--- src/rtl/prog_sequencer.sv ---
// prog_sequencer: fetches instruction words from a synchronous program ROM
// and feeds them to a processor, one instruction at a time. Each instruction
// is issued with a one-cycle Run pulse. The second word of an mvi is passed
// through on the following cycle. A single-word instruction then waits for
// the processor's Done, bounded by a timeout.
module prog_sequencer #(
    parameter int ADDR_W = 5,
    parameter int TMO    = 4
) (
    input  logic              ClocK,
    input  logic              Reset,
    input  logic              Start,
    input  logic              Stop,
    input  logic [9:0]        MemQ,
    input  logic              Done,
    output logic [ADDR_W-1:0] Addr,
    output logic [9:0]        DIN,
    output logic              Run,
    output logic              Busy,
    output logic              Halted,
    output logic              Error,
    output logic [7:0]        InstrCnt
);

    // Opcode field values that change the sequencing.
    localparam logic [3:0] OP_MVI  = 4'b0001;
    localparam logic [3:0] OP_HALT = 4'b1111;

    // The wait counter only needs to reach TMO-1 before the timeout fires.
    localparam int WCNT_W = (TMO > 1) ? $clog2(TMO + 1) : 1;
    localparam logic [WCNT_W-1:0] WCNT_LAST = WCNT_W'(TMO - 1);

    typedef enum logic [2:0] {
        S_IDLE,
        S_FETCH,
        S_DECODE,
        S_ISSUE,
        S_OPERAND,
        S_WAIT,
        S_HALTED,
        S_ERROR
    } state_t;

    state_t            state_reg, state_next;
    logic [ADDR_W-1:0] pc_reg, pc_next;
    logic [9:0]        ir_reg, ir_next;
    logic [WCNT_W-1:0] wait_cnt_reg, wait_cnt_next;
    logic [7:0]        instr_cnt_reg, instr_cnt_next;
    // A Stop seen while an instruction is in flight is held until the next
    // FETCH, so a short pulse is not lost between instruction boundaries.
    logic              stop_pend_reg, stop_pend_next;

    // State and datapath registers, with synchronous reset taking priority.
    always_ff @(posedge ClocK) begin
        if (Reset) begin
            state_reg     <= S_IDLE;
            pc_reg        <= '0;
            ir_reg        <= '0;
            wait_cnt_reg  <= '0;
            instr_cnt_reg <= '0;
            stop_pend_reg <= 1'b0;
        end else begin
            state_reg     <= state_next;
            pc_reg        <= pc_next;
            ir_reg        <= ir_next;
            wait_cnt_reg  <= wait_cnt_next;
            instr_cnt_reg <= instr_cnt_next;
            stop_pend_reg <= stop_pend_next;
        end
    end

    // Next-state logic and state-decoded processor outputs.
    always_comb begin
        state_next     = state_reg;
        pc_next        = pc_reg;
        ir_next        = ir_reg;
        wait_cnt_next  = wait_cnt_reg;
        instr_cnt_next = instr_cnt_reg;
        stop_pend_next = stop_pend_reg;
        DIN            = '0;
        Run            = 1'b0;

        unique case (state_reg)
            // Idle, halted and error all restart the program from address 0.
            S_IDLE, S_HALTED, S_ERROR: begin
                if (Start) begin
                    state_next     = S_FETCH;
                    pc_next        = '0;
                    instr_cnt_next = '0;
                    wait_cnt_next  = '0;
                    // Start wins over a simultaneous Stop; the Stop is
                    // then honoured at the first FETCH.
                    stop_pend_next = Stop;
                end
            end

            // Addr already shows the PC; the ROM word arrives in DECODE.
            S_FETCH: begin
                if (Stop || stop_pend_reg) begin
                    state_next     = S_HALTED;
                    stop_pend_next = 1'b0;
                end else begin
                    state_next = S_DECODE;
                end
            end

            S_DECODE: begin
                ir_next = MemQ;
                if (Stop) begin
                    stop_pend_next = 1'b1;
                end
                if (MemQ[9:6] == OP_HALT) begin
                    // HALT is not issued; PC stays on the HALT word.
                    state_next     = S_HALTED;
                    stop_pend_next = 1'b0;
                end else begin
                    pc_next    = pc_reg + ADDR_W'(1);
                    state_next = S_ISSUE;
                end
            end

            // The only state in which Run is asserted.
            S_ISSUE: begin
                DIN = ir_reg;
                Run = 1'b1;
                if (Stop) begin
                    stop_pend_next = 1'b1;
                end
                if (ir_reg[9:6] == OP_MVI) begin
                    state_next = S_OPERAND;
                end else begin
                    state_next    = S_WAIT;
                    wait_cnt_next = '0;
                end
            end

            // The operand word was addressed during ISSUE and is on MemQ now.
            S_OPERAND: begin
                DIN            = MemQ;
                pc_next        = pc_reg + ADDR_W'(1);
                instr_cnt_next = instr_cnt_reg + 8'd1;
                state_next     = S_FETCH;
                if (Stop) begin
                    stop_pend_next = 1'b1;
                end
            end

            // Wait for the processor, giving up after TMO cycles without Done.
            S_WAIT: begin
                if (Stop) begin
                    stop_pend_next = 1'b1;
                end
                if (Done) begin
                    instr_cnt_next = instr_cnt_reg + 8'd1;
                    state_next     = S_FETCH;
                end else if (wait_cnt_reg == WCNT_LAST) begin
                    state_next = S_ERROR;
                end else begin
                    wait_cnt_next = wait_cnt_reg + WCNT_W'(1);
                end
            end

            default: begin
                state_next = S_IDLE;
            end
        endcase
    end

    // Status outputs decoded directly from registered state.
    always_comb begin
        Addr     = pc_reg;
        InstrCnt = instr_cnt_reg;
        Halted   = (state_reg == S_HALTED);
        Error    = (state_reg == S_ERROR);
        Busy     = !((state_reg == S_IDLE) || (state_reg == S_HALTED) ||
                     (state_reg == S_ERROR));
    end

endmodule

--- config.mk ---
export PLATFORM = ihp-sg13g2
export DESIGN_NAME = prog_sequencer
export DESIGN_NICKNAME = d
export VERILOG_FILES = /design/src/rtl/prog_sequencer.sv
export SDC_FILE = /design/constraint.sdc
export NUM_CORES = 1
export LEC_CHECK = 0
export BUFFER_PORTS_ARGS = -buffer_cell sg13g2_buf_4
export CORE_MARGIN = 24
export CORE_UTILIZATION = 30
export DETAILED_ROUTE_END_ITERATION = 10
export PLACE_DENSITY = 0.57
export SLEW_MARGIN = 20
export SYNTH_ARGS = -nofsm -noshare
export SYNTH_HDL_FRONTEND = slang
export SYNTH_SLANG_ARGS = --single-unit
--- constraint.sdc ---
create_clock -name ClocK -period 1.2 [get_ports ClocK]
set_clock_uncertainty 0.05 [all_clocks]
set_input_delay 0.06 -clock ClocK [delete_from_list [all_inputs] [get_ports ClocK]]
set_output_delay 0.06 -clock ClocK [all_outputs]
set_load 0.05 [all_outputs]
==> out/metrics.yaml, run 1 <==
route:
  routedLengthmetal2_mm: 4.32
  drc: 0
  ant_nets: 0
  routed_wl_mm: 8.03
  vias_per_cell: 5.45
  routedWlPerCell_um: 21.8
  drt-pass1-iter-count: 4
  vias: 2005
  drt_iter0_drc: 124
  metal4_length_um: 153
  metal3_length_mm: 3.56
floorplan:
  rows: 27
  core_area_sq_um: 10900
  tap_cells: 0
  start_util: 0.315
  die_x_um: 155
  io_pins: 42
  die_h_um: 155
  dieArea_sq_um: 24000
sta:
  max_freq_mhz: 846
  tns_ns: 0
  tightest_slew_ns: 0.245
  grt_setup_unrepaired: "true"
  period_needed_ns: 1.18
  drv_fanout: 0
  slew_violations: 0
  layout_setup_ws_ns: 0.0182
  finalHoldViolCount: 0
  relSlewSlack: 0.902
  period_share: 0.985
  setup_violations: 0
cts:
  clk_latency_ns: 0.23
  clk_pin_slew_ns: 0.04
  clock_path_buffers: 2
  tritoncts: "built"
  h-tree-depth: 3
  root_buffer: "buf_4"
  numCtsBuffers: 9
  cts_num_sinks: 30
grt:
  antenna_found_initial: 0
  grt_pass1_vias: 2052
  overflow: 0
  grt_usage: 0.0478
  grt_max_degree: 9
  grt_first_pass_wirelength_mm: 12.8
power:
  vdd_drop_max_mv: 11.4
  p_switching_mw: 1.10
  p_leak_nw: 398
  powerDensity_nw_per_um2: 708
  switching_share: 0.310
  intPower_mw: 2.44
  p_comb_frac: 0.398
  finalPower_mw: 3.54
  pwr-share-seq: 0.453
  clkPwrFrac: 0.149
hold_path:
  min_to: "wait_cnt_reg[0]"
  holdCritStartpoint: "Done"
  min_path_cells: 4
  min_path_type: "in -> reg"
placed_design:
  placed_cell_area_sq_um: 4320
  place_worst_setup_slack_ns: 0.0532
  gp_congestion: 0.543
  post-dp-hpwl_mm: 6.09
  io_buffers: 41
final_layout:
  final_area_sq_um: 4990
  largest_reg_flops: 10
  n_antenna_cell: 0
  fin_nets: 383
  areaGrowthSynthToFinish_pct: 45.8
  drive_above_1_share: 0.217
synthesis:
  syn_area_per_cell_sq_um: 14.3
  synthDistinctLibCells: 35
  syn_area_sq_um: 3420
  synth_area_leader_cell: "dfrbpq_1"
  yosys-top-cells-area: "dfrbpq_1 (43%), nand2_1 (7.6%), a21oi_1 (5.8%)"
  synth.most_common_cell: "nand2_1"
  synth_top_area_frac: 0.429
  synth_ff_type: "dfrbpq_1"
  netlist_instances: 240
  synth_common_cells: "nand2_1 (36), dfrbpq_1 (30), a21oi_1 (22)"
  yosys_warnings: 1
  synth-seq-cells: 30
  yosysSeqAreaShare: 0.429
critical_path:
  r2r-start: "state_reg[1]"
  critPathMaxFanout: 5
  timing.critical_path.from_type: "flop"
  path_class: "reg -> reg"
  crit_required_ns: 1.24
  rrSetupSlack_ns: 0.02
  worstSetupEndpointType: "flop"
  crit_arrival_ns: 1.23
  r2r_cells: 7
  worstReg2RegEnd: "InstrCnt[7]"
flow_run:
  drv_cap: 0
outcome:
  status: "completed"
## stage by stage
stage,util,hold WS (ns),instances
4_1_cts,0.441,0.0336,351
2_1_floorplan,-,0.116,269
3_5_place_dp,0.397,0.169,323
5_1_grt,0.459,0.0596,368
6_report,0.459,0.0428,368
3_3_place_gp,0.397,0.168,323
## per-layer routing
| layer | GRT usage | vias to the layer above | part of all wire |
|---|---|---|---|
| Metal4 | 0 | 0 | 0.019 |
| Metal5 | 0 | - | 0 |
| Metal1 | - | 1082 | - |
| Metal2 | 0.119 | 890 | 0.54 |
| Metal3 | 0.0768 | 33 | 0.44 |
## power groups by stage
stage                     registers [mW]  logic [mW]  clock network [mW]
after detailed placement            1.62        1.18                   0
after global placement              1.62        1.17                   0
final                               1.60        1.41               0.527
after global routing                1.61        1.54               0.605
after CTS                           1.60        1.30               0.552
after floorplan                     1.63       0.788                   0
## logic make-up (layout without fill, tap and decap cells)
family                 after synthesis  count (layout)  synth area share
AO/OA/AOI/OAI                       67              67             0.202
flip-flops                          30              30             0.429
other                                1              30           0.00212
XOR/XNOR                             3               3            0.0127
AND/OR/NAND/NOR                    108             108             0.280
buffers and inverters               31             130            0.0731
## cells in the final DEF, fill, tap and decap left out, drive strengths merged, types with 2 or more instances in the layout
cell type	synthesis	routed
a21o	5	5
a21oi	22	22
a221oi	7	7
a22oi	15	15
and2	11	11
buf	11	96
dfrbpq	30	30
dlygate4sd3	0	12
inv	20	22
nand2	37	37
nand2b	7	7
nand3	5	5
nand3b	4	4
nand4	4	4
nor2	19	19
nor2b	5	5
nor3	3	3
nor4	3	3
o21ai	18	18
or2	5	5
or3	2	2
tiehi	1	30
xnor2	3	3
## worst max path at each step
stage	from	end	slack, ns	cells after the start
final	state_reg[1]	InstrCnt[7]	0.02	7
after global routing	state_reg[1]	DIN[7]	-0.07	7
after floorplan	state_reg[1]	DIN[0]	0.02	6
after detailed placement	state_reg[0]	InstrCnt[4]	0.05	6
after global placement	state_reg[0]	InstrCnt[4]	0.03	6
after CTS	state_reg[1]	DIN[7]	0.005	7
## what timing repair did
item / 4_1_cts / 5_1_grt
setup endpoints to repair: 11 / 24
gates resized for setup: 13 / 14
hold buffers: 12 / 0
setup buffers: 5 / 17
pin swaps: 2 / 11
endpoints found under the hold margin: 12 / 0
## final cells by class
| cell class | instances | area [sq um] |
|---|---|---|
| inverters | 20 | 109 |
| clock buffers | 9 | 131 |
| multi-input cells | 178 | 1730 |
| tie cells | 30 | 218 |
| fillers | 681 | 5880 |
| clock inverters | 2 | 10.9 |
| flip-flops and latches | 30 | 1480 |
| repair buffers | 99 | 1320 |
## critical path, stage by stage (launching register included)
cell	delay (ns)
dfrbpq_2	0.21
buf_2	0.09
buf_2	0.08
nor2b_2	0.06
a22oi_1	0.17
and2_2	0.16
or4_1	0.19
o21ai_1	0.04
(Power assumes the default switching activity.)
==> run 2: changes to the inputs <==
BUFFER_PORTS_ARGS = -buffer_cell sg13g2_buf_2   (was -buffer_cell sg13g2_buf_4)
CORE_UTILIZATION = 56   (was 30)
PLACE_DENSITY = 0.91   (was 0.57)
clock period = 1.35 ns   (was 1.2 ns; I/O delays follow)
==> run 2 against run 1 <==
Count of clock-buffer cells in the layout did not move. Worst hold slack better by 0.019 ns. Via count is 1.5% higher. Flip-flop and latch count unchanged. Routed wire length shrank 5.2%. Design area fell by 12%. Setup slack better by 0.059 ns. Combinational power shrank 30%. Cell count down 6.3%. Sequential share of layout area rose by 4.0 points. Sequential power down 11%. Global-route usage increased by 2.0 points. Critical path type is now reg -> out. Largest cell class unchanged. Largest power group unchanged.
==> out/metrics.yaml, run 2 (synthesis results as in run 1) <==
sta:
  slew_violations: 0
  period_share: 0.943
  finalHoldViolCount: 0
  drv_fanout: 0
  period_needed_ns: 1.27
  setup_violations: 0
  relSlewSlack: 0.902
  layout_setup_ws_ns: 0.0771
  max_freq_mhz: 786
  tightest_slew_ns: 0.245
  grt_setup_unrepaired: "false"
  tns_ns: 0
cts:
  cts_num_sinks: 30
  root_buffer: "buf_4"
  clk_pin_slew_ns: 0.04
  h-tree-depth: 3
  numCtsBuffers: 9
  clock_path_buffers: 2
  clk_latency_ns: 0.23
  tritoncts: "built"
floorplan:
  die_h_um: 126
  tap_cells: 0
  io_pins: 42
  dieArea_sq_um: 15900
  die_x_um: 126
  core_area_sq_um: 5880
  rows: 20
  start_util: 0.582
final_layout:
  mostFrequentLayoutCells: "buf_2 (45), nand2_1 (36), tiehi (30), dfrbpq_1 (28)"
  multi_input_comb_area_sq_um: 1700
  largest_reg_flops: 10
  final_common_cell: "buf_2"
  regArea_sq_um: 1470
  fin_nets: 360
  n_antenna_cell: 0
  areaGrowthSynthToFinish_pct: 28.2
  drive_above_1_share: 0.194
  nFillCells: 264
placed_design:
  gp_congestion: 0.500
  place_worst_setup_slack_ns: 0.168
  post-dp-hpwl_mm: 5.43
  io_buffers: 41
grt:
  grt_max_degree: 9
  grt_usage: 0.0675
  antenna_found_initial: 0
  grt_pass1_vias: 1900
  grt_first_pass_wirelength_mm: 11.9
  overflow: 0
route:
  drt-pass1-iter-count: 4
  drt_iter0_drc: 167
  routedWlPerCell_um: 22.1
  routed_wl_mm: 7.61
  drc: 0
  vias: 2036
  vias_per_cell: 5.90
  metal3_length_mm: 2.87
  metal4_length_um: 322
  routedLengthmetal2_mm: 4.41
  ant_nets: 0
hold_path:
  min_path_type: "in -> reg"
critical_path:
  path_class: "reg -> out"
  crit_chain: "buf_1 > inv_1 > and2_2 > buf_2 > a22oi_1 > inv_1 > buf_2"
  max_stage_delay_ns: 0.23
  crit_arrival_ns: 1.16
  timing.critical_path.from_type: "flop"
  crit_required_ns: 1.23
  critPathMaxFanout: 8
  worstSetupEndpointType: "output pin"
  cp_slowest_cell: "dfrbpq_2"
flow_run:
  drv_cap: 0
power:
  finalPower_mw: 2.88
  powerDensity_nw_per_um2: 656
  p_leak_nw: 119
  vdd_drop_max_mv: 8.42
outcome:
  status: "completed"
## run 2: cell count changes in the layout (fill, tap and decap cells not counted), moves of 2 or more
cell | previous run | this run
buf_1 | 36 | 18
and2_2 | 4 | 2
a21oi_1 | 19 | 22
and2_1 | 7 | 9
buf_2 | 4 | 45
buf_8 | 16 | 0
a21oi_2 | 3 | 0
buf_4 | 40 | 10
## run 2: final timing paths
check                    start               to  slack [ns]  depth (start not counted)
setup reg to reg  state_reg[0]        ir_reg[7]        0.15                          6
hold reg to reg      ir_reg[3]        ir_reg[3]        0.26                          2
hold / removal            Done  wait_cnt_reg[0]        0.06                          4
setup / recovery  state_reg[2]           DIN[7]        0.08                          7
## run 2: cell type report
class	instances	share of cell area
clock buffers	9	0.0298
inverters	20	0.0248
multi-input cells	178	0.387
clock inverters	2	0.00248
flip-flops and latches	30	0.336
tie cells	30	0.0496
repair buffers	76	0.171
## run 2: where the power goes
group | switching, mW | internal [mW] | total (mW)
sequential | 0.0746 | 1.36 | 1.43
clock | 0.217 | 0.247 | 0.465
combinational | 0.642 | 0.341 | 0.982
total | 0.933 | 1.94 | 2.88
## run 2: worst max-delay path, delay by kind of cell (launching register included)
kind,cells,cell delay [ns]
flops,1,0.23
compound gates,1,0.10
simple gates,1,0.13
buf+inv,5,0.48
## run 2: timing repair
item                                    CTS  global route
setup buffers                             1             4
endpoints found under the setup margin    5             9
hold buffers                             12             0
gates cloned                              0             0
resized for setup                         2             3
pin swaps                                 1             1
hold endpoints to repair                 12             0
## run 2: per-stage QoR
| stage | hold WS [ns] | std cells | area [sq um] | utilization |
|---|---|---|---|---|
| CTS | 0.0554 | 341 | 4350 | 0.740 |
| floorplan | 0.123 | 269 | 3630 | - |
| global route | 0.0465 | 345 | 4390 | 0.747 |
| detailed placement | 0.204 | 317 | 4000 | 0.681 |
| global placement | 0.197 | 317 | 4000 | 0.681 |
| finish | 0.0616 | 345 | 4390 | 0.747 |
## run 2: routing by layer
layer,part of all wire,global-route usage,vias up
Metal4,0.042,0,2
Metal3,0.38,0.0901,99
Metal5,0.0013,0,-
Metal1,-,-,1031
Metal2,0.58,0.192,904
==> run 3: changes to the inputs <==
REMOVE_ABC_BUFFERS = 1   (was not set)
==> run 3 against run 2 <==
Critical path depth unchanged. Global-route usage decreased by 0.15 points. First-iteration DRC count increased by 8.4%. Non-clock buffer count decreased by 7. Register-to-register slack got worse by 0.05 ns. Design area decreased by 0.74%. Die area unchanged. Sequential power about the same. Setup slack got worse by 0.0092 ns. Fmax decreased by 0.71%. Utilization decreased by 0.56 points. Highest routed layer is now Metal4.
==> out/metrics.yaml, run 3 (synthesis results as in run 1) <==
route:
  vias_per_cell: 5.73
  drc: 0
  top_layer: "Metal4"
  vias: 1936
  drt-pass1-iter-count: 4
  metal4_length_um: 392
  routedWlPerCell_um: 21.9
  drt_iter0_drc: 181
  metal3_length_mm: 2.83
  routed_wl_mm: 7.41
  routedLengthmetal2_mm: 4.19
  ant_nets: 0
final_layout:
  n_antenna_cell: 0
  largest_reg_flops: 10
  stdcell_count: 338
  drive_above_1_share: 0.207
  fin_nets: 353
  mostFrequentLayoutCells: "buf_2 (44), nand2_1 (36), tiehi (30), dfrbpq_1 (28)"
  areaGrowthSynthToFinish_pct: 27.2
  nFillCells: 278
  final_area_sq_um: 4360
  final_common_cell: "buf_2"
critical_path:
  worstSetupEndpointType: "output pin"
  crit_arrival_ns: 1.16
  path_class: "reg -> out"
  cp-endpoint: "DIN[9]"
  critPathMaxFanout: 8
  crit_required_ns: 1.23
  worstReg2RegEnd: "Addr[2]"
  r2r-start: "state_reg[1]"
  startpoint: "state_reg[0]"
  timing.critical_path.from_type: "flop"
  rrSetupSlack_ns: 0.10
  r2r_cells: 6
sta:
  relSlewSlack: 0.896
  slew_violations: 0
  period_needed_ns: 1.28
  period_share: 0.950
  setup_violations: 0
  drv_fanout: 0
  max_freq_mhz: 780
  tightest_slew_ns: 0.262
  finalHoldViolCount: 0
power:
  vdd_drop_max_mv: 6.43
  p_leak_nw: 121
  powerDensity_nw_per_um2: 656
placed_design:
  post-dp-hpwl_mm: 5.53
  placed_cell_area_sq_um: 3990
  io_buffers: 41
  gp_congestion: 0.510
  dp.cells: 315
cts:
  clock_path_buffers: 2
  clk_pin_slew_ns: 0.04
  clk_latency_ns: 0.22
  tritoncts: "built"
  h-tree-depth: 3
  root_buffer: "buf_4"
  cts_num_sinks: 30
  numCtsBuffers: 9
grt:
  grt_pass1_vias: 1905
  grt_usage: 0.0659
  grt_max_degree: 9
  overflow: 0
  grt_first_pass_wirelength_mm: 11.8
  antenna_found_initial: 0
hold_path:
  min_path_cells: 3
  min_path_type: "in -> reg"
outcome:
  status: "completed"
floorplan:
  tap_cells: 0
  io_pins: 42
  start_util: 0.582
  dieArea_sq_um: 15900
  core_area_sq_um: 5880
  rows: 20
  die_x_um: 126
  die_h_um: 126
flow_run:
  drv_cap: 0
[run 3: cell count changes in the layout (fill, tap and decap cells not counted), sizes merged]
| cell | previous run | this run |
|---|---|---|
| dlygate4sd3 | 12 | 10 |
| buf | 73 | 68 |
[run 3: where the power goes]
group / switching [mW] / internal (mW) / total, mW
sequential: 0.0846 / 1.36 / 1.44
clock: 0.209 / 0.247 / 0.456
combinational: 0.618 / 0.344 / 0.962
[run 3: what timing repair did]
item | CTS | global route
gates resized for setup | 4 | 4
setup buffers | 0 | 2
endpoints found under the setup margin | 10 | 10
endpoints found under the hold margin | 10 | 0
pin swaps | 0 | 1
hold buffers | 10 | 0
[run 3: layer usage]
layer	up-vias	GRT usage
Metal1	1020	-
Metal2	840	0.182
Metal3	76	0.0926
Metal4	0	0
Metal5	-	0
[run 3: worst min path at each step]
stage,slack (ns),start,endpoint
6_report,0.009,MemQ[3],ir_reg[3]
5_1_grt,0.002,MemQ[3],ir_reg[3]
4_1_cts,0.003,MemQ[3],ir_reg[3]
3_5_place_dp,0.20,MemQ[1],ir_reg[1]
3_3_place_gp,0.20,MemQ[2],ir_reg[2]
2_1_floorplan,0.07,Reset,ir_reg[0]
[run 3: area by class of cell]
class / instances / area, sq um / area share
Inverter: 20 / 109 / 0.0250
Clock buffer: 9 / 131 / 0.0300
Tie cell: 30 / 218 / 0.0500
Sequential cell: 30 / 1470 / 0.338
Clock inverter: 2 / 10.9 / 0.00250
Multi-Input combinational cell: 178 / 1700 / 0.390
Timing Repair Buffer: 69 / 717 / 0.165
[run 3: worst max-delay path, cell delays in order (launching register included)]
cell      delay [ns]
dfrbpq_2        0.22
buf_2           0.11
and2_1          0.10
and2_2          0.12
buf_2           0.10
a22oi_1         0.10
inv_1           0.06
buf_4           0.13
[run 3: stage by stage]
step | setup WS, ns | util | hold WS (ns) | total power [mW] | TNS, ns
4_1_cts | 0.0376 | 0.732 | 0.00293 | 2.83 | 0
2_1_floorplan | 0.119 | - | 0.0702 | 2.05 | 0
6_report | 0.0680 | 0.741 | 0.00883 | 2.86 | 0
3_3_place_gp | 0.178 | 0.679 | 0.196 | 2.33 | 0
5_1_grt | -0.0177 | 0.741 | 0.00189 | 3.01 | -0.0177
3_5_place_dp | 0.160 | 0.679 | 0.200 | 2.34 | 0
